This design was run with modified .lib files in place of the original ASAP7 PDK's. Gate delays, capacitances and power were changed (see the excerpt below), so these are not the results of the original ASAP7. The PDK's .lef, .gds and wire RC files are unchanged.

==> src/rtl/axis_hit_detector.sv <==
// ----------------------------------------------------------------------------
// axis_hit_detector
//
// Turns one channel's magnitude stream into discrete drum-hit events. A strike
// starts when a sample reaches the onset threshold. It ends when a sample falls
// below the effective release threshold, which is min(off, on). During the
// strike the block tracks the peak magnitude and a saturating duration. When the
// strike ends it emits one event {duration, peak}. It then ignores cfg_holdoff
// valid samples before it can detect another onset.
//
// Ports
//   aclk, areset        clock, synchronous active-high reset
//   magnitude_tdata     unsigned magnitude sample
//   magnitude_tvalid    sample valid (no back-pressure; every valid is used)
//   cfg_threshold_on    onset threshold
//   cfg_threshold_off   release threshold (clamped to <= on)
//   cfg_holdoff         valid samples ignored after a strike
//   m_axis_tdata        event {duration, peak}
//   m_axis_tvalid       event valid
//   m_axis_tready       downstream ready
//   dropped_count       saturating count of events lost to a full register
//   active              high while a strike is in progress
//
// AXIS_TDATA_WIDTH must equal MAG_WIDTH + DUR_WIDTH.
// ----------------------------------------------------------------------------
module axis_hit_detector #(
    parameter int MAG_WIDTH        = 24,
    parameter int DUR_WIDTH        = 8,
    parameter int HOLD_WIDTH       = 16,
    parameter int AXIS_TDATA_WIDTH = 32
) (
    input  logic                        aclk,
    input  logic                        areset,
    input  logic [MAG_WIDTH-1:0]        magnitude_tdata,
    input  logic                        magnitude_tvalid,
    input  logic [MAG_WIDTH-1:0]        cfg_threshold_on,
    input  logic [MAG_WIDTH-1:0]        cfg_threshold_off,
    input  logic [HOLD_WIDTH-1:0]       cfg_holdoff,
    output logic [AXIS_TDATA_WIDTH-1:0] m_axis_tdata,
    output logic                        m_axis_tvalid,
    input  logic                        m_axis_tready,
    output logic [7:0]                  dropped_count,
    output logic                        active
);

    typedef enum logic [1:0] {
        IDLE    = 2'd0,
        ATTACK  = 2'd1,
        HOLDOFF = 2'd2
    } state_t;

    function automatic logic [DUR_WIDTH-1:0] sat_inc_dur(input logic [DUR_WIDTH-1:0] d);
        return (d == {DUR_WIDTH{1'b1}}) ? d : d + DUR_WIDTH'(1);
    endfunction

    function automatic logic [7:0] sat_inc_drop(input logic [7:0] c);
        return (c == 8'hFF) ? c : c + 8'd1;
    endfunction

    state_t                        state_q, state_d;
    logic [MAG_WIDTH-1:0]          peak_q, peak_d;
    logic [DUR_WIDTH-1:0]          dur_q, dur_d;
    logic [HOLD_WIDTH-1:0]         hold_q, hold_d;
    logic                          active_q;
    logic                          tvalid_q, tvalid_d;
    logic [AXIS_TDATA_WIDTH-1:0]   tdata_q, tdata_d;
    logic [7:0]                    drop_q, drop_d;

    logic [MAG_WIDTH-1:0]          thr_off;
    logic                          ev_gen;
    logic [AXIS_TDATA_WIDTH-1:0]   ev_word;

    // A release threshold above the onset threshold would end a strike
    // immediately. Clamping it to the onset threshold keeps the hysteresis sane.
    assign thr_off = (cfg_threshold_off < cfg_threshold_on) ? cfg_threshold_off
                                                            : cfg_threshold_on;

    // The event reports the strike as it stood before the release sample.
    assign ev_word = {dur_q, peak_q};

    // Strike state machine: only valid samples advance it.
    always_comb begin
        state_d = state_q;
        peak_d  = peak_q;
        dur_d   = dur_q;
        hold_d  = hold_q;
        ev_gen  = 1'b0;
        if (magnitude_tvalid) begin
            unique case (state_q)
                IDLE: begin
                    if (magnitude_tdata >= cfg_threshold_on) begin
                        state_d = ATTACK;
                        peak_d  = magnitude_tdata;
                        dur_d   = DUR_WIDTH'(1);
                    end
                end
                ATTACK: begin
                    if (magnitude_tdata >= thr_off) begin
                        if (magnitude_tdata > peak_q) begin
                            peak_d = magnitude_tdata;
                        end
                        dur_d = sat_inc_dur(dur_q);
                    end else begin
                        ev_gen  = 1'b1;
                        hold_d  = cfg_holdoff;
                        state_d = (cfg_holdoff == '0) ? IDLE : HOLDOFF;
                    end
                end
                HOLDOFF: begin
                    hold_d = hold_q - HOLD_WIDTH'(1);
                    // The counter is nonzero on entry, so the sample that
                    // brings it to zero is the last one ignored.
                    if (hold_q <= HOLD_WIDTH'(1)) begin
                        hold_d  = '0;
                        state_d = IDLE;
                    end
                end
                default: begin
                    state_d = IDLE;
                end
            endcase
        end
    end

    // Single-entry output register. A slot that is draining this cycle
    // counts as free, so back-to-back events at full throughput are not lost.
    always_comb begin
        tvalid_d = tvalid_q;
        tdata_d  = tdata_q;
        drop_d   = drop_q;
        if (ev_gen) begin
            if (!tvalid_q || m_axis_tready) begin
                tvalid_d = 1'b1;
                tdata_d  = ev_word;
            end else begin
                drop_d = sat_inc_drop(drop_q);
            end
        end else if (tvalid_q && m_axis_tready) begin
            tvalid_d = 1'b0;
        end
    end

    always_ff @(posedge aclk) begin
        if (areset) begin
            state_q  <= IDLE;
            peak_q   <= '0;
            dur_q    <= '0;
            hold_q   <= '0;
            active_q <= 1'b0;
            tvalid_q <= 1'b0;
            tdata_q  <= '0;
            drop_q   <= '0;
        end else begin
            state_q  <= state_d;
            peak_q   <= peak_d;
            dur_q    <= dur_d;
            hold_q   <= hold_d;
            active_q <= (state_d == ATTACK);
            tvalid_q <= tvalid_d;
            tdata_q  <= tdata_d;
            drop_q   <= drop_d;
        end
    end

    assign m_axis_tdata  = tdata_q;
    assign m_axis_tvalid = tvalid_q;
    assign dropped_count = drop_q;
    assign active        = active_q;

endmodule

==> config.mk <==
export PLATFORM = asap7
export DESIGN_NAME = axis_hit_detector
export DESIGN_NICKNAME = d
export VERILOG_FILES = /design/src/rtl/axis_hit_detector.sv
export SDC_FILE = /design/constraint.sdc
export NUM_CORES = 1
export LEC_CHECK = 0
export BUFFER_PORTS_ARGS = -buffer_cell BUFx2_ASAP7_75t_R
export CORE_MARGIN = 1
export CORE_UTILIZATION = 58
export CORNER = TC
export DETAILED_ROUTE_END_ITERATION = 8
export PLACE_DENSITY = 0.84
export SLEW_MARGIN = 20
export SYNTH_ARGS = -nofsm -noshare
export SYNTH_HDL_FRONTEND = slang
export SYNTH_SLANG_ARGS = --single-unit
export TC_NLDM_LIB_FILES = /design/modified/asap7sc7p5t_AO_RVT_TT_nldm_211120.lib /design/modified/asap7sc7p5t_INVBUF_RVT_TT_nldm_220122.lib /design/modified/asap7sc7p5t_OA_RVT_TT_nldm_211120.lib /design/modified/asap7sc7p5t_SIMPLE_RVT_TT_nldm_211120.lib /design/modified/asap7sc7p5t_SEQ_RVT_TT_nldm_220123.lib
==> constraint.sdc <==
# times in ps, capacitances in fF
create_clock -name aclk -period 430 [get_ports aclk]
set_input_delay 0 -clock aclk [delete_from_list [all_inputs] [get_ports aclk]]
set_output_delay 0 -clock aclk [all_outputs]
set_load 10 [all_outputs]
==> asap7_excerpts/config.mk <==
# Excerpt of asap7/config.mk
# A value set with ?= is a default, which the design's own settings replace.
export DONT_USE_CELLS          = *x1p*_ASAP7* *xp*_ASAP7*
export DONT_USE_CELLS          += SDF* ICG*
export PLACE_DENSITY ?= 0.60
export MIN_ROUTING_LAYER       ?= M2
export MIN_CLK_ROUTING_LAYER   ?= M4
export MAX_ROUTING_LAYER       ?= M7
==> asap7_excerpts/tech.lef <==
# Excerpt of asap7/lef/asap7_tech_1x_201209.lef
LAYER M1
  TYPE ROUTING ;
  DIRECTION VERTICAL ;
  PITCH 0.036 ;
  WIDTH 0.018 ;
END M1
LAYER M2
  TYPE ROUTING ;
  DIRECTION HORIZONTAL ;
  WIDTH 0.018 ;
  PITCH 0.045 0.036 ;
END M2
LAYER M3
  TYPE ROUTING ;
  DIRECTION VERTICAL ;
  PITCH 0.036 ;
  WIDTH 0.018 ;
END M3
LAYER M4
  TYPE ROUTING ;
  DIRECTION HORIZONTAL ;
  PITCH 0.048 ;
  WIDTH 0.024 ;
END M4
LAYER M5
  TYPE ROUTING ;
  DIRECTION VERTICAL ;
  PITCH 0.048 ;
  WIDTH 0.024 ;
END M5
LAYER M6
  TYPE ROUTING ;
  DIRECTION HORIZONTAL ;
  PITCH 0.064 ;
  WIDTH 0.032 ;
END M6
LAYER M7
  TYPE ROUTING ;
  DIRECTION VERTICAL ;
  PITCH 0.064 ;
  WIDTH 0.032 ;
  TYPE ROUTING ;
  DIRECTION VERTICAL ;
END M7
# Excerpt of asap7/lef/asap7sc7p5t_28_R_1x_220121a.lef
SITE asap7sc7p5t
  CLASS CORE ;
  SIZE 0.054 BY 0.270 ;
END asap7sc7p5t
==> asap7_excerpts/setRC.tcl <==
# Excerpt of asap7/setRC.tcl
# kohm/um and fF/um, for estimates until the routed wires are extracted.
set_layer_rc -layer M2 -resistance 4.62311E-02 -capacitance 1.84542E-01
set_layer_rc -layer M3 -resistance 3.63251E-02 -capacitance 1.53955E-01
set_layer_rc -layer M4 -resistance 2.03083E-02 -capacitance 1.89434E-01
set_layer_rc -layer M5 -resistance 1.93005E-02 -capacitance 1.71593E-01
set_layer_rc -layer M6 -resistance 1.18619E-02 -capacitance 1.76146E-01
set_layer_rc -layer M7 -resistance 1.25311E-02 -capacitance 1.47030E-01
set_wire_rc -signal -resistance 3.23151E-02 -capacitance 1.73323E-01
set_wire_rc -clock -resistance 5.13971E-02 -capacitance 1.44549E-01
==> asap7_excerpts/modified/cells.lib <==
/* Modified .lib (not the original ASAP7 values) */
/* An excerpt, not the whole library; the values are the modified ones that the flow read. Cells:
   for some kinds of gate, the type with the most total area after synthesis of run 1. Some cells of
   the worst setup path after synthesis of run 1 are included. Some of that path's arcs have their
   delay table, with only the index points near the path's slews and loads. Where several tables fit
   an arc's edges, the slowest sets its delay; tables that set no delay on this path are left out.
   Further tables are examples, with their first few index points only. All files have the units and
   conditions of the first. Everything else is left out. */
/* /design/modified/asap7sc7p5t_AO_RVT_TT_nldm_211120.lib (modified) */
library (asap7sc7p5t_AO_RVT_TT_nldm_211120) {
  delay_model : table_lookup;
  capacitive_load_unit (1,ff);
  leakage_power_unit : "1pW";
  time_unit : "1ps";
  voltage_unit : "1V";
  input_threshold_pct_fall : 50;
  input_threshold_pct_rise : 50;
  nom_voltage : 0.7;
  output_threshold_pct_fall : 50;
  output_threshold_pct_rise : 50;
  slew_lower_threshold_pct_fall : 10;
  slew_lower_threshold_pct_rise : 10;
  slew_upper_threshold_pct_fall : 90;
  slew_upper_threshold_pct_rise : 90;
  lu_table_template (delay_template_7x7_x1) {
    variable_1 : input_net_transition;
    variable_2 : total_output_net_capacitance;
  }
  cell (AO211x2_ASAP7_75t_R) {
    area : 0.23328;
    pin (Y) {
      direction : output;
      function : "(A1 * A2) + (B) + (C)";
      timing () {
        related_pin : "B";
        timing_sense : positive_unate;
        timing_type : combinational;
        when : "(A1 * !A2 * !C)";
        cell_fall (delay_template_7x7_x1) {
          index_1 ("10, 20");
          index_2 ("1.44, 2.88, 5.76");
          values ( \
            "16.7122, 19.0345, 22.8769", \
            "18.3854, 20.7007, 24.5473" \
          );
        }
      }
    }
    pin (A1) {
      direction : input;
      capacitance : 0.904652;
    }
    pin (A2) {
      direction : input;
      capacitance : 0.85239;
    }
    pin (B) {
      direction : input;
      capacitance : 0.820134;
    }
    pin (C) {
      direction : input;
      capacitance : 0.859869;
    }
  }
  cell (AO21x1_ASAP7_75t_R) {
    area : 0.08748;
    leakage_power () {
      value : 111.626;
    }
    pin (Y) {
      direction : output;
      function : "(A1 * A2) + (B)";
    }
    pin (A1) {
      direction : input;
      capacitance : 0.556025;
    }
    pin (A2) {
      direction : input;
      capacitance : 0.57002;
    }
    pin (B) {
      direction : input;
      capacitance : 0.570737;
    }
  }
}
/* /design/modified/asap7sc7p5t_INVBUF_RVT_TT_nldm_220122.lib (modified) */
library (asap7sc7p5t_INVBUF_RVT_TT_nldm_211120) {
  lu_table_template (delay_template_7x7_x1) {
    variable_1 : input_net_transition;
    variable_2 : total_output_net_capacitance;
  }
  cell (BUFx12f_ASAP7_75t_R) {
    area : 0.26244;
    pin (Y) {
      direction : output;
      function : "A";
      timing () {
        related_pin : "A";
        timing_sense : positive_unate;
        timing_type : combinational;
        cell_fall (delay_template_7x7_x1) {
          index_1 ("5, 10, 20, 40");
          index_2 ("5.76, 11.52");
          values ( \
            "12.5149, 14.3325", \
            "13.9535, 15.776", \
            "16.6493, 18.4651", \
            "21.2434, 23.1192" \
          );
        }
      }
    }
    pin (A) {
      direction : input;
      capacitance : 2.31945;
    }
  }
  cell (BUFx2_ASAP7_75t_R) {
    area : 0.0729;
    leakage_power () {
      value : 124.148;
    }
    pin (Y) {
      direction : output;
      function : "A";
    }
    pin (A) {
      direction : input;
      capacitance : 0.528936;
    }
  }
  cell (INVx1_ASAP7_75t_R) {
    area : 0.04374;
    leakage_power () {
      value : 70.0876;
    }
    pin (Y) {
      direction : output;
      function : "!A";
      timing () {
        related_pin : "A";
        timing_sense : negative_unate;
        timing_type : combinational;
        cell_rise (delay_template_7x7_x1) {
          index_1 ("5, 10");
          index_2 ("0.72, 1.44");
          values ( \
            "4.07522, 5.80634", \
            "5.13262, 6.85338" \
          );
        }
      }
    }
    pin (A) {
      direction : input;
      capacitance : 0.626127;
    }
  }
}
/* /design/modified/asap7sc7p5t_OA_RVT_TT_nldm_211120.lib (modified) */
library (asap7sc7p5t_OA_RVT_TT_nldm_211120) {
  lu_table_template (delay_template_7x7_x1) {
    variable_1 : input_net_transition;
    variable_2 : total_output_net_capacitance;
  }
  power_lut_template (power_template_7x7_x1) {
    variable_1 : input_transition_time;
    variable_2 : total_output_net_capacitance;
  }
  cell (OA211x2_ASAP7_75t_R) {
    area : 0.11664;
    leakage_power () {
      value : 215.487;
    }
    pin (Y) {
      direction : output;
      function : "(A1 * B * C) + (A2 * B * C)";
      timing () {
        related_pin : "C";
        timing_sense : positive_unate;
        timing_type : combinational;
        when : "(A1 * A2 * B)";
        cell_fall (delay_template_7x7_x1) {
          index_1 ("5, 10");
          index_2 ("1.44, 2.88");
          values ( \
            "33.3052, 36.9546", \
            "34.7831, 38.4538" \
          );
        }
      }
      internal_power () {
        related_pin : "C";
        when : "(!A1 * A2 * B)";
        rise_power (power_template_7x7_x1) {
          index_1 ("5, 10");
          index_2 ("1.44, 2.88, 5.76");
          values ( \
            "0.20617, 0.212942, 0.221594", \
            "0.20401, 0.210935, 0.220182" \
          );
        }
      }
    }
    pin (A1) {
      direction : input;
      capacitance : 0.58571;
    }
    pin (A2) {
      direction : input;
      capacitance : 0.62029;
    }
    pin (B) {
      direction : input;
      capacitance : 0.472574;
    }
    pin (C) {
      direction : input;
      capacitance : 0.485345;
    }
  }
}
/* /design/modified/asap7sc7p5t_SIMPLE_RVT_TT_nldm_211120.lib (modified) */
library (asap7sc7p5t_SIMPLE_RVT_TT_nldm_211120) {
  lu_table_template (delay_template_7x7_x1) {
    variable_1 : input_net_transition;
    variable_2 : total_output_net_capacitance;
  }
  power_lut_template (power_template_7x7_x1) {
    variable_1 : input_transition_time;
    variable_2 : total_output_net_capacitance;
  }
  cell (AND3x1_ASAP7_75t_R) {
    area : 0.08748;
    leakage_power () {
      value : 94.7144;
    }
    pin (Y) {
      direction : output;
      function : "(A * B * C)";
      timing () {
        related_pin : "A";
        timing_sense : positive_unate;
        timing_type : combinational;
        cell_fall (delay_template_7x7_x1) {
          index_1 ("10, 20");
          index_2 ("0.72, 1.44");
          values ( \
            "10.6319, 12.4358", \
            "12.8868, 14.7064" \
          );
        }
      }
    }
    pin (A) {
      direction : input;
      capacitance : 0.62514;
    }
    pin (B) {
      direction : input;
      capacitance : 0.586196;
    }
    pin (C) {
      direction : input;
      capacitance : 0.585427;
    }
  }
  cell (MAJx2_ASAP7_75t_R) {
    area : 0.13122;
    leakage_power () {
      value : 279.23;
    }
    pin (Y) {
      direction : output;
      function : "(A * B) + (A * C) + (B * C)";
      timing () {
        related_pin : "A";
        timing_sense : positive_unate;
        timing_type : combinational;
        cell_rise (delay_template_7x7_x1) {
          index_1 ("5, 10");
          index_2 ("1.44, 2.88, 5.76");
          values ( \
            "22.6788, 26.703, 33.5359", \
            "24.2225, 28.2388, 35.0714" \
          );
        }
      }
    }
    pin (A) {
      direction : input;
      capacitance : 0.591642;
    }
    pin (B) {
      direction : input;
      capacitance : 1.11643;
    }
    pin (C) {
      direction : input;
      capacitance : 0.94942;
    }
  }
  cell (NAND2x1_ASAP7_75t_R) {
    area : 0.08748;
    leakage_power () {
      value : 88.4984;
    }
    pin (Y) {
      direction : output;
      function : "(!A) + (!B)";
      internal_power () {
        related_pin : "B";
        rise_power (power_template_7x7_x1) {
          index_1 ("5, 10, 20");
          index_2 ("0.72, 1.44, 2.88");
          values ( \
            "0.306354, 0.318541, 0.328411", \
            "0.294302, 0.30385, 0.314894", \
            "0.282379, 0.289644, 0.300649" \
          );
        }
      }
    }
    pin (A) {
      direction : input;
      capacitance : 0.881263;
    }
    pin (B) {
      direction : input;
      capacitance : 0.881395;
    }
  }
  cell (NAND3x1_ASAP7_75t_R) {
    area : 0.16038;
    pin (Y) {
      direction : output;
      function : "(!A) + (!B) + (!C)";
      timing () {
        related_pin : "A";
        timing_sense : negative_unate;
        timing_type : combinational;
        cell_rise (delay_template_7x7_x1) {
          index_1 ("10, 20");
          index_2 ("0.72, 1.44, 2.88");
          values ( \
            "10.3361, 13.2577, 18.6899", \
            "13.3891, 16.4179, 21.7706" \
          );
        }
      }
    }
    pin (A) {
      direction : input;
      capacitance : 1.15129;
    }
    pin (B) {
      direction : input;
      capacitance : 1.12169;
    }
    pin (C) {
      direction : input;
      capacitance : 1.07512;
    }
  }
  cell (NOR2x1_ASAP7_75t_R) {
    area : 0.08748;
    leakage_power () {
      value : 101.758;
    }
    pin (Y) {
      direction : output;
      function : "(!A * !B)";
      timing () {
        related_pin : "A";
        timing_sense : negative_unate;
        timing_type : combinational;
        cell_rise (delay_template_7x7_x1) {
          index_1 ("5, 10, 20");
          index_2 ("0.72, 1.44, 2.88");
          values ( \
            "8.83134, 11.501, 16.7604", \
            "10.2621, 12.9529, 18.2395", \
            "12.5337, 15.5278, 20.8429" \
          );
        }
      }
    }
    pin (A) {
      direction : input;
      capacitance : 1.17159;
    }
    pin (B) {
      direction : input;
      capacitance : 1.1901;
    }
  }
  cell (OR3x1_ASAP7_75t_R) {
    area : 0.08748;
    leakage_power () {
      value : 129.41;
    }
    pin (Y) {
      direction : output;
      function : "(A) + (B) + (C)";
    }
    pin (A) {
      direction : input;
      capacitance : 0.727556;
    }
    pin (B) {
      direction : input;
      capacitance : 0.680266;
    }
    pin (C) {
      direction : input;
      capacitance : 0.680618;
    }
  }
  cell (OR5x1_ASAP7_75t_R) {
    area : 0.11664;
    pin (Y) {
      direction : output;
      function : "(A) + (B) + (C) + (D) + (E)";
      timing () {
        related_pin : "E";
        timing_sense : positive_unate;
        timing_type : combinational;
        cell_fall (delay_template_7x7_x1) {
          index_1 ("5, 10");
          index_2 ("0.72, 1.44, 2.88");
          values ( \
            "39.5225, 43.4876, 49.7899", \
            "40.4812, 44.4144, 50.7531" \
          );
        }
      }
    }
    pin (A) {
      direction : input;
      capacitance : 0.635493;
    }
    pin (B) {
      direction : input;
      capacitance : 0.57769;
    }
    pin (C) {
      direction : input;
      capacitance : 0.575647;
    }
    pin (D) {
      direction : input;
      capacitance : 0.576422;
    }
    pin (E) {
      direction : input;
      capacitance : 0.622311;
    }
  }
  cell (XNOR2x1_ASAP7_75t_R) {
    area : 0.17496;
    pin (Y) {
      direction : output;
      function : "(A * B) + (!A * !B)";
      timing () {
        related_pin : "A";
        timing_sense : positive_unate;
        timing_type : combinational;
        when : "B";
        cell_fall (delay_template_7x7_x1) {
          index_1 ("5, 10, 20");
          index_2 ("0.72, 1.44");
          values ( \
            "11.1507, 12.5618", \
            "12.2168, 13.6214", \
            "14.2783, 15.7175" \
          );
        }
      }
    }
    pin (A) {
      direction : input;
      capacitance : 1.30682;
    }
    pin (B) {
      direction : input;
      capacitance : 1.30406;
    }
  }
  cell (XNOR2x2_ASAP7_75t_R) {
    area : 0.16038;
    leakage_power () {
      value : 151.384;
    }
    pin (Y) {
      direction : output;
      function : "(A * B) + (!A * !B)";
    }
    pin (A) {
      direction : input;
      capacitance : 0.836483;
    }
    pin (B) {
      direction : input;
      capacitance : 0.808699;
    }
  }
}
/* /design/modified/asap7sc7p5t_SEQ_RVT_TT_nldm_220123.lib (modified) */
library (asap7sc7p5t_SEQ_RVT_TT_nldm_220123) {
  lu_table_template (delay_template_7x7) {
    variable_1 : input_net_transition;
    variable_2 : total_output_net_capacitance;
  }
  power_lut_template (passive_power_template_7x1) {
    variable_1 : input_transition_time;
  }
  cell (DFFHQNx1_ASAP7_75t_R) {
    area : 0.2916;
    leakage_power () {
      value : 307.848;
    }
    pin (QN) {
      direction : output;
      function : "IQN";
      timing () {
        related_pin : "CLK";
        timing_sense : non_unate;
        timing_type : rising_edge;
        cell_rise (delay_template_7x7) {
          index_1 ("5, 10");
          index_2 ("0.72, 1.44");
          values ( \
            "36.1019, 39.854", \
            "37.4307, 41.1871" \
          );
        }
      }
    }
    pin (CLK) {
      direction : input;
      capacitance : 0.602915;
      internal_power () {
        when : "(!D * !QN)";
        fall_power (passive_power_template_7x1) {
          index_1 ("5, 10, 20");
          values ( \
            "0.688604, 0.684486, 0.677407" \
          );
        }
      }
    }
    pin (D) {
      direction : input;
      capacitance : 0.709704;
    }
    ff (IQN,IQNN) {
      clocked_on : "CLK";
      next_state : "!D";
    }
  }
}
Results with the modified .lib:
# Word level (Yosys, flattened, before mapping)

Cells that the tools add are included.

Register bits: 92

$add $sub $neg: 3
Order comparisons: 5
Equal/unequal tests: 11
Mux-type cells: 24
Bitwise gates (word level): 2
Reductions and logical operators: 14

Operators with widths:

| operator              | number |
|---|---|
| $mux 24               | 4 |
| $ge 24x24->1          | 2 |
| $pmux 24 s2           | 1 |
| $mux 16               | 2 |
| $pmux 16 s2           | 1 |
| $gt 24x24->1          | 1 |
| $lt 24x24->1          | 1 |
| $mux 8                | 3 |
| $add 8x1->8 const B   | 2 |
| $eq 8x8->1 const B    | 2 |
| $le 16x1->1 const B   | 1 |
| $logic_not 16->1      | 1 |
| $pmux 8 s2            | 1 |
| $sub 16x1->16 const B | 1 |
| $mux 2                | 5 |
| $ne 2x2->1 const B    | 5 |
| $reduce_and 5->1      | 2 |
| $mux 1                | 6 |
| $pmux 2 s3            | 1 |
| $reduce_and 3->1      | 2 |
| $reduce_bool 2->1     | 3 |
| $eq 2x1->1 const B    | 2 |
| $reduce_and 2->1      | 2 |
| $eq 2x2->1 const B    | 1 |
| other kinds (6)       | 7 |

# Depth between registers and ports, before layout

Gate-level depths: netlist of run 1.

Depth after elaboration: 8
Depth in mapped cells: 19

# Worst setup path before layout of run 1

Ideal clock, no wire load.

Path kind: input port to flip-flop
From: input cfg_threshold_off[22]
To: register tdata_q[12] (netlist: m_axis_tdata[12])
Setup time: 15.5 ps
Data arrival time: 372.4 ps
Required time: 414.5 ps
Path slack: 42.1 ps
Stages on the path: 18
Buffers on the path: 4
Cell sequence: XNOR2x1 > OA211x2 > OA211x2 > NAND3x1 > OA31x2 > AND2x2 > BUFx3 > AO21x1 > XNOR2x2 > OR5x1 > AO211x2 > AO21x1 > BUFx3 > AND3x1 > BUFx6f > BUFx12f > NAND2x1 > OA211x2

Longest elaborated chain between the ends: 7

Ends and longest elaborated chain:

| element                        | line | RTL |
|---|---|---|
| start, declared                | 37   | `input logic [MAG_WIDTH-1:0] cfg_threshold_off,` |
| $lt 24x24->1                   | 75   | `assign thr_off = (cfg_threshold_off < cfg_threshold_on) ? cfg_threshold_off` |
| $mux 24 (*)                    | 75   |  |
| $ge 24x24->1 (*)               | 98   | `if (magnitude_tdata >= thr_off) begin` |
| $mux 1 (*)                     | 98   |  |
| $mux 1 (*)                     | 89   | `unique case (state_q)` |
| $mux 1 (*)                     | 88   | `if (magnitude_tvalid) begin` |
| $reduce_and 2->1 (no line) (*) | n/a  |  |
| end signal, assigned           | 160  | `tdata_q <= tdata_d;` |
| end, declared                  | 66   | `logic [AXIS_TDATA_WIDTH-1:0] tdata_q, tdata_d;` |

Every way passes the cells marked *; elsewhere a longest branch is shown, timed or not.
A chain may end at the register's enable or synchronous reset.

# Worst setup path in the final report of run 1

From: input cfg_threshold_on[23]
To: register hold_q[13]

Longest elaborated chain between the ends: 5

Ends and longest elaborated chain:

| element                        | line | RTL |
|---|---|---|
| start, declared                | 36   | `input logic [MAG_WIDTH-1:0] cfg_threshold_on,` |
| $lt 24x24->1                   | 75   |  |
| $mux 24 (*)                    | 75   |  |
| $ge 24x24->1 (*)               | 98   |  |
| $ne 2x2->1 (no line) (*)       | n/a  |  |
| $reduce_and 3->1 (no line) (*) | n/a  |  |
| end signal, assigned           | 157  | `hold_q <= hold_d;` |
| end, declared                  | 63   | `logic [HOLD_WIDTH-1:0] hold_q, hold_d;` |

Marks and branches as above.

# Use of the excerpt's cells after synthesis of run 1

Cells by type:

| cell type        | number | total area (um^2) |
|---|---|---|
| DFFHQNx1         | 92     | 26.827 |
| OA211x2          | 96     | 11.197 |
| NAND2x1          | 89     | 7.786 |
| INVx1            | 118    | 5.161 |
| XNOR2x2          | 31     | 4.972 |
| AO21x1           | 47     | 4.112 |
| MAJx2            | 28     | 3.674 |
| AND3x1           | 38     | 3.324 |
| NOR2x1           | 30     | 2.624 |
| OR3x1            | 23     | 2.012 |
| BUFx2            | 27     | 1.968 |
| XNOR2x1          | 6      | 1.050 |
| BUFx12f          | 3      | 0.787 |
| AO211x2          | 2      | 0.467 |
| OR5x1            | 4      | 0.467 |
| NAND3x1          | 2      | 0.321 |
| other types (25) | 240    | 29.816 |
| all cells        | 876    | 106.565 |

# Worst setup path after synthesis of run 1, arc by arc

Ideal clock, no wire load.

Path kind: input port to flip-flop
Input arrival: 0.0 ps

Arc by arc:

| cell type | arc     | transitions  | slew at the input (ps) | fanout | output load (fF) | cell delay (ps) |
|---|---|---|---|---|---|---|
| XNOR2x1   | A to Y  | fall to fall | 0.0                    | 1      | 0.48             | 9.6 |
| OA211x2   | C to Y  | fall to fall | 6.4                    | 3      | 1.82             | 34.7 |
| OA211x2   | B to Y  | fall to fall | 15.2                   | 4      | 3.18             | 38.9 |
| NAND3x1   | A to Y  | fall to rise | 19.3                   | 1      | 1.05             | 14.6 |
| OA31x2    | A2 to Y | rise to rise | 20.1                   | 4      | 3.43             | 32.2 |
| AND2x2    | A to Y  | rise to rise | 19.8                   | 5      | 3.79             | 19.5 |
| BUFx3     | A to Y  | rise to rise | 14.9                   | 10     | 7.53             | 21.3 |
| AO21x1    | A2 to Y | rise to rise | 20.1                   | 1      | 0.81             | 14.5 |
| XNOR2x2   | B to Y  | rise to fall | 8.0                    | 1      | 0.62             | 20.8 |
| OR5x1     | E to Y  | fall to fall | 5.8                    | 1      | 0.82             | 40.2 |
| AO211x2   | B to Y  | fall to fall | 14.7                   | 1      | 0.57             | 16.1 |
| AO21x1    | A2 to Y | fall to fall | 5.2                    | 1      | 0.62             | 12.4 |
| BUFx3     | A to Y  | fall to fall | 6.2                    | 8      | 6.40             | 18.3 |
| AND3x1    | A to Y  | fall to fall | 14.5                   | 1      | 1.19             | 12.8 |
| BUFx6f    | A to Y  | fall to fall | 7.7                    | 10     | 12.35            | 18.0 |
| BUFx12f   | A to Y  | fall to fall | 14.4                   | 10     | 8.81             | 16.1 |
| NAND2x1   | B to Y  | fall to rise | 8.1                    | 1      | 0.47             | 7.7 |
| OA211x2   | B to Y  | rise to rise | 15.5                   | 1      | 0.71             | 24.6 |

Data arrival time: 372.4 ps
Required time: 414.5 ps
Path slack: 42.1 ps

Results with the modified .lib:
==> metrics.txt, run 1 <==
Root Driver=BUFx4; DRC=0; Syn Std Cell Area=107 sq um; Critical Path AT=428 ps; P_int=0.565 mW; Die Area=242 sq um; Crit Path Category=input port to flop; ANT nets after route=0; CP Max Fanout=18; # setup viols final=0; Cell Chain, Critical Path=BUFx2 -> XNOR2x1 -> OA211x2 -> OA211x2 -> NAND3x1 -> OA31x2 -> NAND2x2 -> OA21x2 -> OR4x1 -> OR3x1 -> OA211x2 -> AO21x1 -> BUFx3 -> AO32x1 -> BUFx6f -> AO21x1 -> AOI21x1 -> BUFx2; Die H=15.6 microns; Placement Cell Area=116 sq um; fin. max-slew vios=0; Area Growth Syn to Fin=16.4%; Flop pwr share=0.422; Clock Path Buffers=2; P_sw=0.265 mW; fill count=967; actual slew at the worst max-slew pin=116 ps; Die Wd=15.6 microns; Total GRT Usage=0.111; Initial Util=0.597; post-DR vias/cell=7.44; Inst Count DP=1072; CP max stage delay=40 ps; via count=8747; post-DR wirelength/cell=1.90 microns; H-tree levels=3; Crit-path slowest cell=OA211x2; CP bufs+invs=4; max cap viols=0; Mapped Cells=876; asr flop ratio synth=0; syn avg cell area=0.122 sq um; Slew headroom=0.637; Routed WL=2230 microns; PD cells=6690 nW/um^2; Yosys top cell area share=0.252; CP Data Required Time=471 ps; Yosys top cell by area=DFFHQNx1; clock net sink count=92; Pleak=120 nW; Comb pwr share=0.377; Port Buffers=133; row cnt=49; fin area=124 sq um; Worst-Skew Late Latency=52 ps; synthesized net count=968; first-pass GRT wire length=3650 microns; commonest cells after routing, fill and taps aside=220 x BUFx2, 118 x INVx1, 96 x OA211x2; RSZ-0062 raised after global routing=no; TritonCTS clock tree=built; violation count after the first detailed-routing iteration=301; FMAX=2580 MHz; crit share post-route=0.901; register area share after synthesis=0.252; Core ar.=179 sq um; Final Skew=4.85 ps; TritonCTS Buffers=9; Max rail drop VDD=2130 uV; crit path launch type=input port; crit path time final=387 ps; largest cells by area after synthesis=DFFHQNx1 25%, OA211x2 11%, NAND2x1 7.3%; share of cells above drive strength 1=0.488; Final Hold Viols=0; fin nets=1164; Top Family by Delay on Critical Path=compound AO/OA/AOI/OAI gates; min-delay worst type=input port to flop; GPL Wtd Cong=0.556; Crit path top cell by count=OA211x2; crit end category=flop; Final HPWL DP=1660 microns; clock-pin slew on the worst setup and hold paths=26 ps; Sw Ratio=0.319; clock share of power=0.201; most common cell after layout, fill and taps aside=BUFx2; Ys Warns=1; number of top-level pins=134; ys flop type=DFFHQNx1; diodes inserted=0; status=finished, final reports clean; CTS resizes=0; number of global-route vias before repair=7932; Congestion Overflow GR=0; Finished Layout Cells=1175; sum of negative setup slack=0 ps; post-synthesis register bit count=92; DRT Pass-1 Iters=4; post-synthesis cell type count=41; pin count of the biggest net entering global routing=58
[layer usage]
layer	global-route usage	vias to the layer above	wire, microns
M1	-	3477	-
M2	0.265	4628	829
M3	0.223	562	1100
M4	0.0215	80	232
M5	0.0294	0	67
M6	0	0	0
M7	0	-	0
[cells by family (layout without fill, tap and decap cells)]
family,count (synthesis),count (layout),synth area share
DFF,92,92,0.252
adders and majority gates,28,28,0.0345
xor gates and xnor gates,57,57,0.0866
buffers and inverters,168,369,0.0948
AOI/OAI and AO/OA,269,269,0.309
and+or+nand+nor,262,262,0.223
[final timing paths]
path | start | endpoint | slack (ps) | cells past startpoint
setup / recovery | cfg_threshold_on[23] | hold_q[13]$_SDFFE_PP0P_ | 43 | 18
hold / removal | magnitude_tdata[0] | peak_q[0]$_SDFFE_PP0P_ | 4 | 4
setup reg to reg | peak_q[0]$_SDFFE_PP0P_ | peak_q[17]$_SDFFE_PP0P_ | 90 | 13
hold reg to reg | dropped_count[7]$_SDFFE_PP0P_ | dropped_count[7]$_SDFFE_PP0P_ | 43 | 1
[final cells by class]
type	instances	area, sq um	share of cell area
multi-input cells	616	69.6	0.561
flip-flops and latches	92	26.8	0.216
repair buffers	235	17.7	0.143
inverters	118	5.16	0.0416
well taps	98	2.86	0.0230
clock buffers	10	1.01	0.00811
clock inverters	6	0.860	0.00693
[cells in the mapped netlist, types with 5 or more instances]
master    number
NAND2x1       89
BUFx6f         6
AO21x1        47
AO22x1        20
OR4x1          6
AO221x1       13
OA21x2        26
AND3x1        38
OA211x2       96
BUFx2         27
AND4x1        12
MAJx2         28
OR3x1         23
AOI22x1        5
AO222x2        9
DFFHQNx1      92
AO32x1         5
AND2x2        33
NOR2x1        30
AOI21x1       17
XNOR2x1        6
XNOR2x2       31
INVx1        118
OR2x2         16
AOI211x1       6
AO31x2         5
OAI21x1        7
BUFx3         11
XOR2x2        20
[state kept, by name (all words and copies together), names as in the netlist]
signal,count
m_axis_tdata,32
peak_q,24
hold_q,16
dropped_count,8
dur_q,8
state_q,2
active,1
m_axis_tvalid,1
[through the flow]
stage	hold WS, ps	setup slack, ps	power (mW)	util
2_1_floorplan	12.4	42.1	0.621	-
3_3_place_gp	28.8	1.20	0.658	0.649
3_5_place_dp	28.3	-3.47	0.661	0.649
4_1_cts	1.46	47.6	0.828	0.695
5_1_grt	1.47	35.1	0.850	0.695
6_report	3.68	42.6	0.829	0.695
[tightest hold or removal path, delay by kind of cell]
kind | cells | cell delay [ps]
AO/OA/AOI/OAI | 1 | 27
buffers and inverters | 3 | 41
[timing repair]
action | CTS | global route
hold buffers | 87 | 0
endpoints found under the hold margin | 48 | 0
setup buffers | 0 | 0
[power by group through the flow]
stage	Clock (mW)	Sequential (mW)	Combinational, mW
after global routing	0.175	0.351	0.324
after CTS	0.167	0.350	0.312
after global placement	0	0.362	0.296
after floorplan	0	0.359	0.262
final	0.167	0.350	0.313
after detailed placement	0	0.363	0.298
No activity file was read; power rests on OpenSTA's default activity.
==> inputs of run 2 (changes only) <==
- ABC_AREA: unset -> 1
- CORE_UTILIZATION: 58 -> 59
Results with the modified .lib:
==> metrics.txt, run 2 <==
Congestion Overflow GR=0 (unchanged); Die H=16.6 microns (+6.8%); post-DR vias/cell=6.75 (-9.4%); min-delay worst type=input port to flop; post-synthesis cell type count=36 (-12%); Crit Path Category=input port to flop; largest cells by area after synthesis=AOI21x1 22%, DFFHQNx1 21%, INVx1 8.7%; post-DR wirelength/cell=1.67 microns (-12%); reg2reg setup slack=111 ps (+21 ps); clock share of power=0.191 (-0.010); Worst R2R Path Depth=13 (unchanged); diodes inserted=0 (unchanged); violation count after the first detailed-routing iteration=150 (-50%); Worst-Skew Late Latency=53 ps (about the same); Final Power=0.910 mW (+9.7%); ANT nets after route=0 (unchanged); fill count=1056 (+9.2%); crit end category=flop; Yosys top cell by area=AOI21x1; Routed WL=2440 microns (+9.4%); Die Wd=16.6 microns (+6.8%); CTS resizes=0 (unchanged); Flop pwr share=0.386 (-0.036); actual slew at the worst max-slew pin=253 ps (+136 ps); commonest cells after routing, fill and taps aside=249 x INVx1, 247 x BUFx2, 240 x AOI21x1; Slew headroom=0.211 (-0.426); post-synthesis register bit count=92 (unchanged); Multi-input gate area=83.3 sq um (+20%); Syn Std Cell Area=126 sq um (+18%); Mapped Cells=1127 (+29%); ys flop type=DFFHQNx1; postcts setup bufs=0 (unchanged); RSZ-0062 raised after global routing=no; hold path startpoint=magnitude_tdata[10]; Initial Util=0.604 (+0.00747); status=finished, final reports clean; fin area=146 sq um (+18%); PD cells=6220 nW/um^2 (-6.9%); # setup viols final=0 (unchanged); Yosys top cell area share=0.222 (-0.0297); TritonCTS Buffers=9 (unchanged); Core ar.=209 sq um (+17%); Critical Path AT=384 ps (-44 ps); P_sw=0.325 mW (+23%); H-tree levels=3 (unchanged); Final HPWL DP=1860 microns (+12%); Ys Warns=1 (unchanged); Clock Path Buffers=2 (unchanged); Comb pwr share=0.423 (+0.046); Port Buffers=133 (unchanged); asr flop ratio synth=0 (unchanged); Hold Buf Count CTS=115 (+32%); clock net sink count=92 (unchanged); Max rail drop VDD=2340 uV (+9.5%); synthesized net count=1219 (+26%); P_int=0.585 mW (+3.6%); TritonCTS clock tree=built; Area Growth Syn to Fin=16.0%; number of top-level pins=134 (unchanged); FMAX=3000 MHz (+16%); max cap viols=0 (unchanged); crit path time final=333 ps (-54.5 ps); worst r2r src=peak_q[22]$_SDFFE_PP0P_; fin nets=1436 (+23%); R2R Path End=peak_q[4]$_SDFFE_PP0P_; Hold Crit Depth=6 (+2); first-pass GRT wire length=4180 microns (+14%); fin. max-slew vios=0 (unchanged); DRC=0 (unchanged); Die Area=276 sq um (+14%); Total GRT Usage=0.109 (-0.00196); Sw Ratio=0.357 (+0.0379); register area=26.8 sq um (unchanged); CP Max Fanout=26 (+8); crit path launch type=input port; Pleak=128 nW (+7.0%); most frequent cells after synthesis=250 x INVx1, 240 x AOI21x1, 111 x AND2x2; most common cell after layout, fill and taps aside=INVx1; Final Skew=4.40 ps (-0.458 ps); share of cells above drive strength 1=0.371 (-0.118); number of global-route vias before repair=9318 (+17%); GPL Wtd Cong=0.569 (+2.4%); via count=9814 (+12%); register area share after synthesis=0.213 (-0.0389); CP Data Required Time=481 ps (+10 ps); Root Driver=BUFx4; clock-pin slew on the worst setup and hold paths=27 ps (about the same); Placement Cell Area=135 sq um (+17%); top-count cell post-synth=INVx1; DRT Pass-1 Iters=3 (-1); crit share post-route=0.774 (-0.127); Hold EP=peak_q[10]$_SDFFE_PP0P_; syn avg cell area=0.112 sq um (-8.1%); Largest register FFs=32 (unchanged); sum of negative setup slack=0 ps (unchanged); pin count of the biggest net entering global routing=59 (+1.7%); row cnt=53 (+8.2%); Final Hold Viols=0 (unchanged)
run 2: changes by cell type after synthesis, moves of 25 or more:
cell	delta
NAND3x1	+30
OA211x2	-83
AND2x2	+78
AOI21x1	+223
AOI22x1	+25
INVx1	+132
AO21x1	-29
run 2: cells by family (layout without fill, tap and decap cells):
kind of cell	count (synthesis)	in the layout	synth area share
compound gates	339	339	0.325
fa+ha+maj	6	6	0.00625
buf+inv	305	527	0.127
flops	92	92	0.213
simple gates	334	334	0.264
xor+xnor	51	51	0.0652
run 2: layer usage:
layer,track usage,routed length (microns),vias to the layer above
M3,0.226,1230,505
M4,0.0229,219,77
M6,0,0,0
M2,0.255,926,5206
M1,-,-,4026
M7,0,0,-
M5,0.0233,64,0
run 2: power by group through the flow:
stage / Sequential, mW / Combinational (mW) / Clock (mW)
finish: 0.351 / 0.385 / 0.174
global route: 0.352 / 0.401 / 0.183
CTS: 0.351 / 0.383 / 0.175
detailed placement: 0.364 / 0.363 / 0
global placement: 0.364 / 0.358 / 0
floorplan: 0.362 / 0.324 / 0
run 2: cell type report:
cell class / instances / share of cell area
multi-input combinational: 730 / 0.570
sequential: 92 / 0.184
inverter: 253 / 0.0762
tap: 106 / 0.0211
clock inverter: 7 / 0.0111
clock buffer: 9 / 0.00628
timing repair buffer: 258 / 0.132
run 2: per-stage QoR:
stage,setup slack [ps],util,instances,hold WS [ps]
2_1_floorplan,110,-,1127,3.50
4_1_cts,104,0.701,1455,3.99
3_5_place_dp,49.4,0.648,1324,18.4
6_report,97.1,0.701,1455,4.65
3_3_place_gp,55.8,0.648,1324,18.6
5_1_grt,88.1,0.701,1455,4.17
run 2: worst max path at each step:
stage | from | end | slack [ps] | depth (start not counted)
after CTS | cfg_threshold_on[21] | peak_q[23]$_SDFFE_PP0P_ | 104 | 23
after detailed placement | cfg_threshold_on[21] | peak_q[23]$_SDFFE_PP0P_ | 49 | 23
after global routing | cfg_threshold_off[23] | peak_q[15]$_SDFFE_PP0P_ | 88 | 22
after floorplan | cfg_threshold_on[14] | peak_q[1]$_SDFFE_PP0P_ | 110 | 20
final | cfg_threshold_on[8] | peak_q[23]$_SDFFE_PP0P_ | 97 | 22
after global placement | cfg_threshold_on[22] | peak_q[23]$_SDFFE_PP0P_ | 56 | 22
run 2: worst max-delay path: stages:
cell and delay (ps):
BUFx2 17, INVx1 13, AOI22x1 11, AND2x2 15
AND2x2 12, AND2x2 13, AND2x4 12, NAND2x2 23
AND2x4 35, AOI21x1 12, XOR2x2 21, AND2x2 14
AND2x2 12, AND2x2 15, AND2x4 13, NAND2x2 9
AOI21x1 20, INVx2 9, AOI21x1 34, BUFx6f 30
AOI21x1 10, AND2x4 18
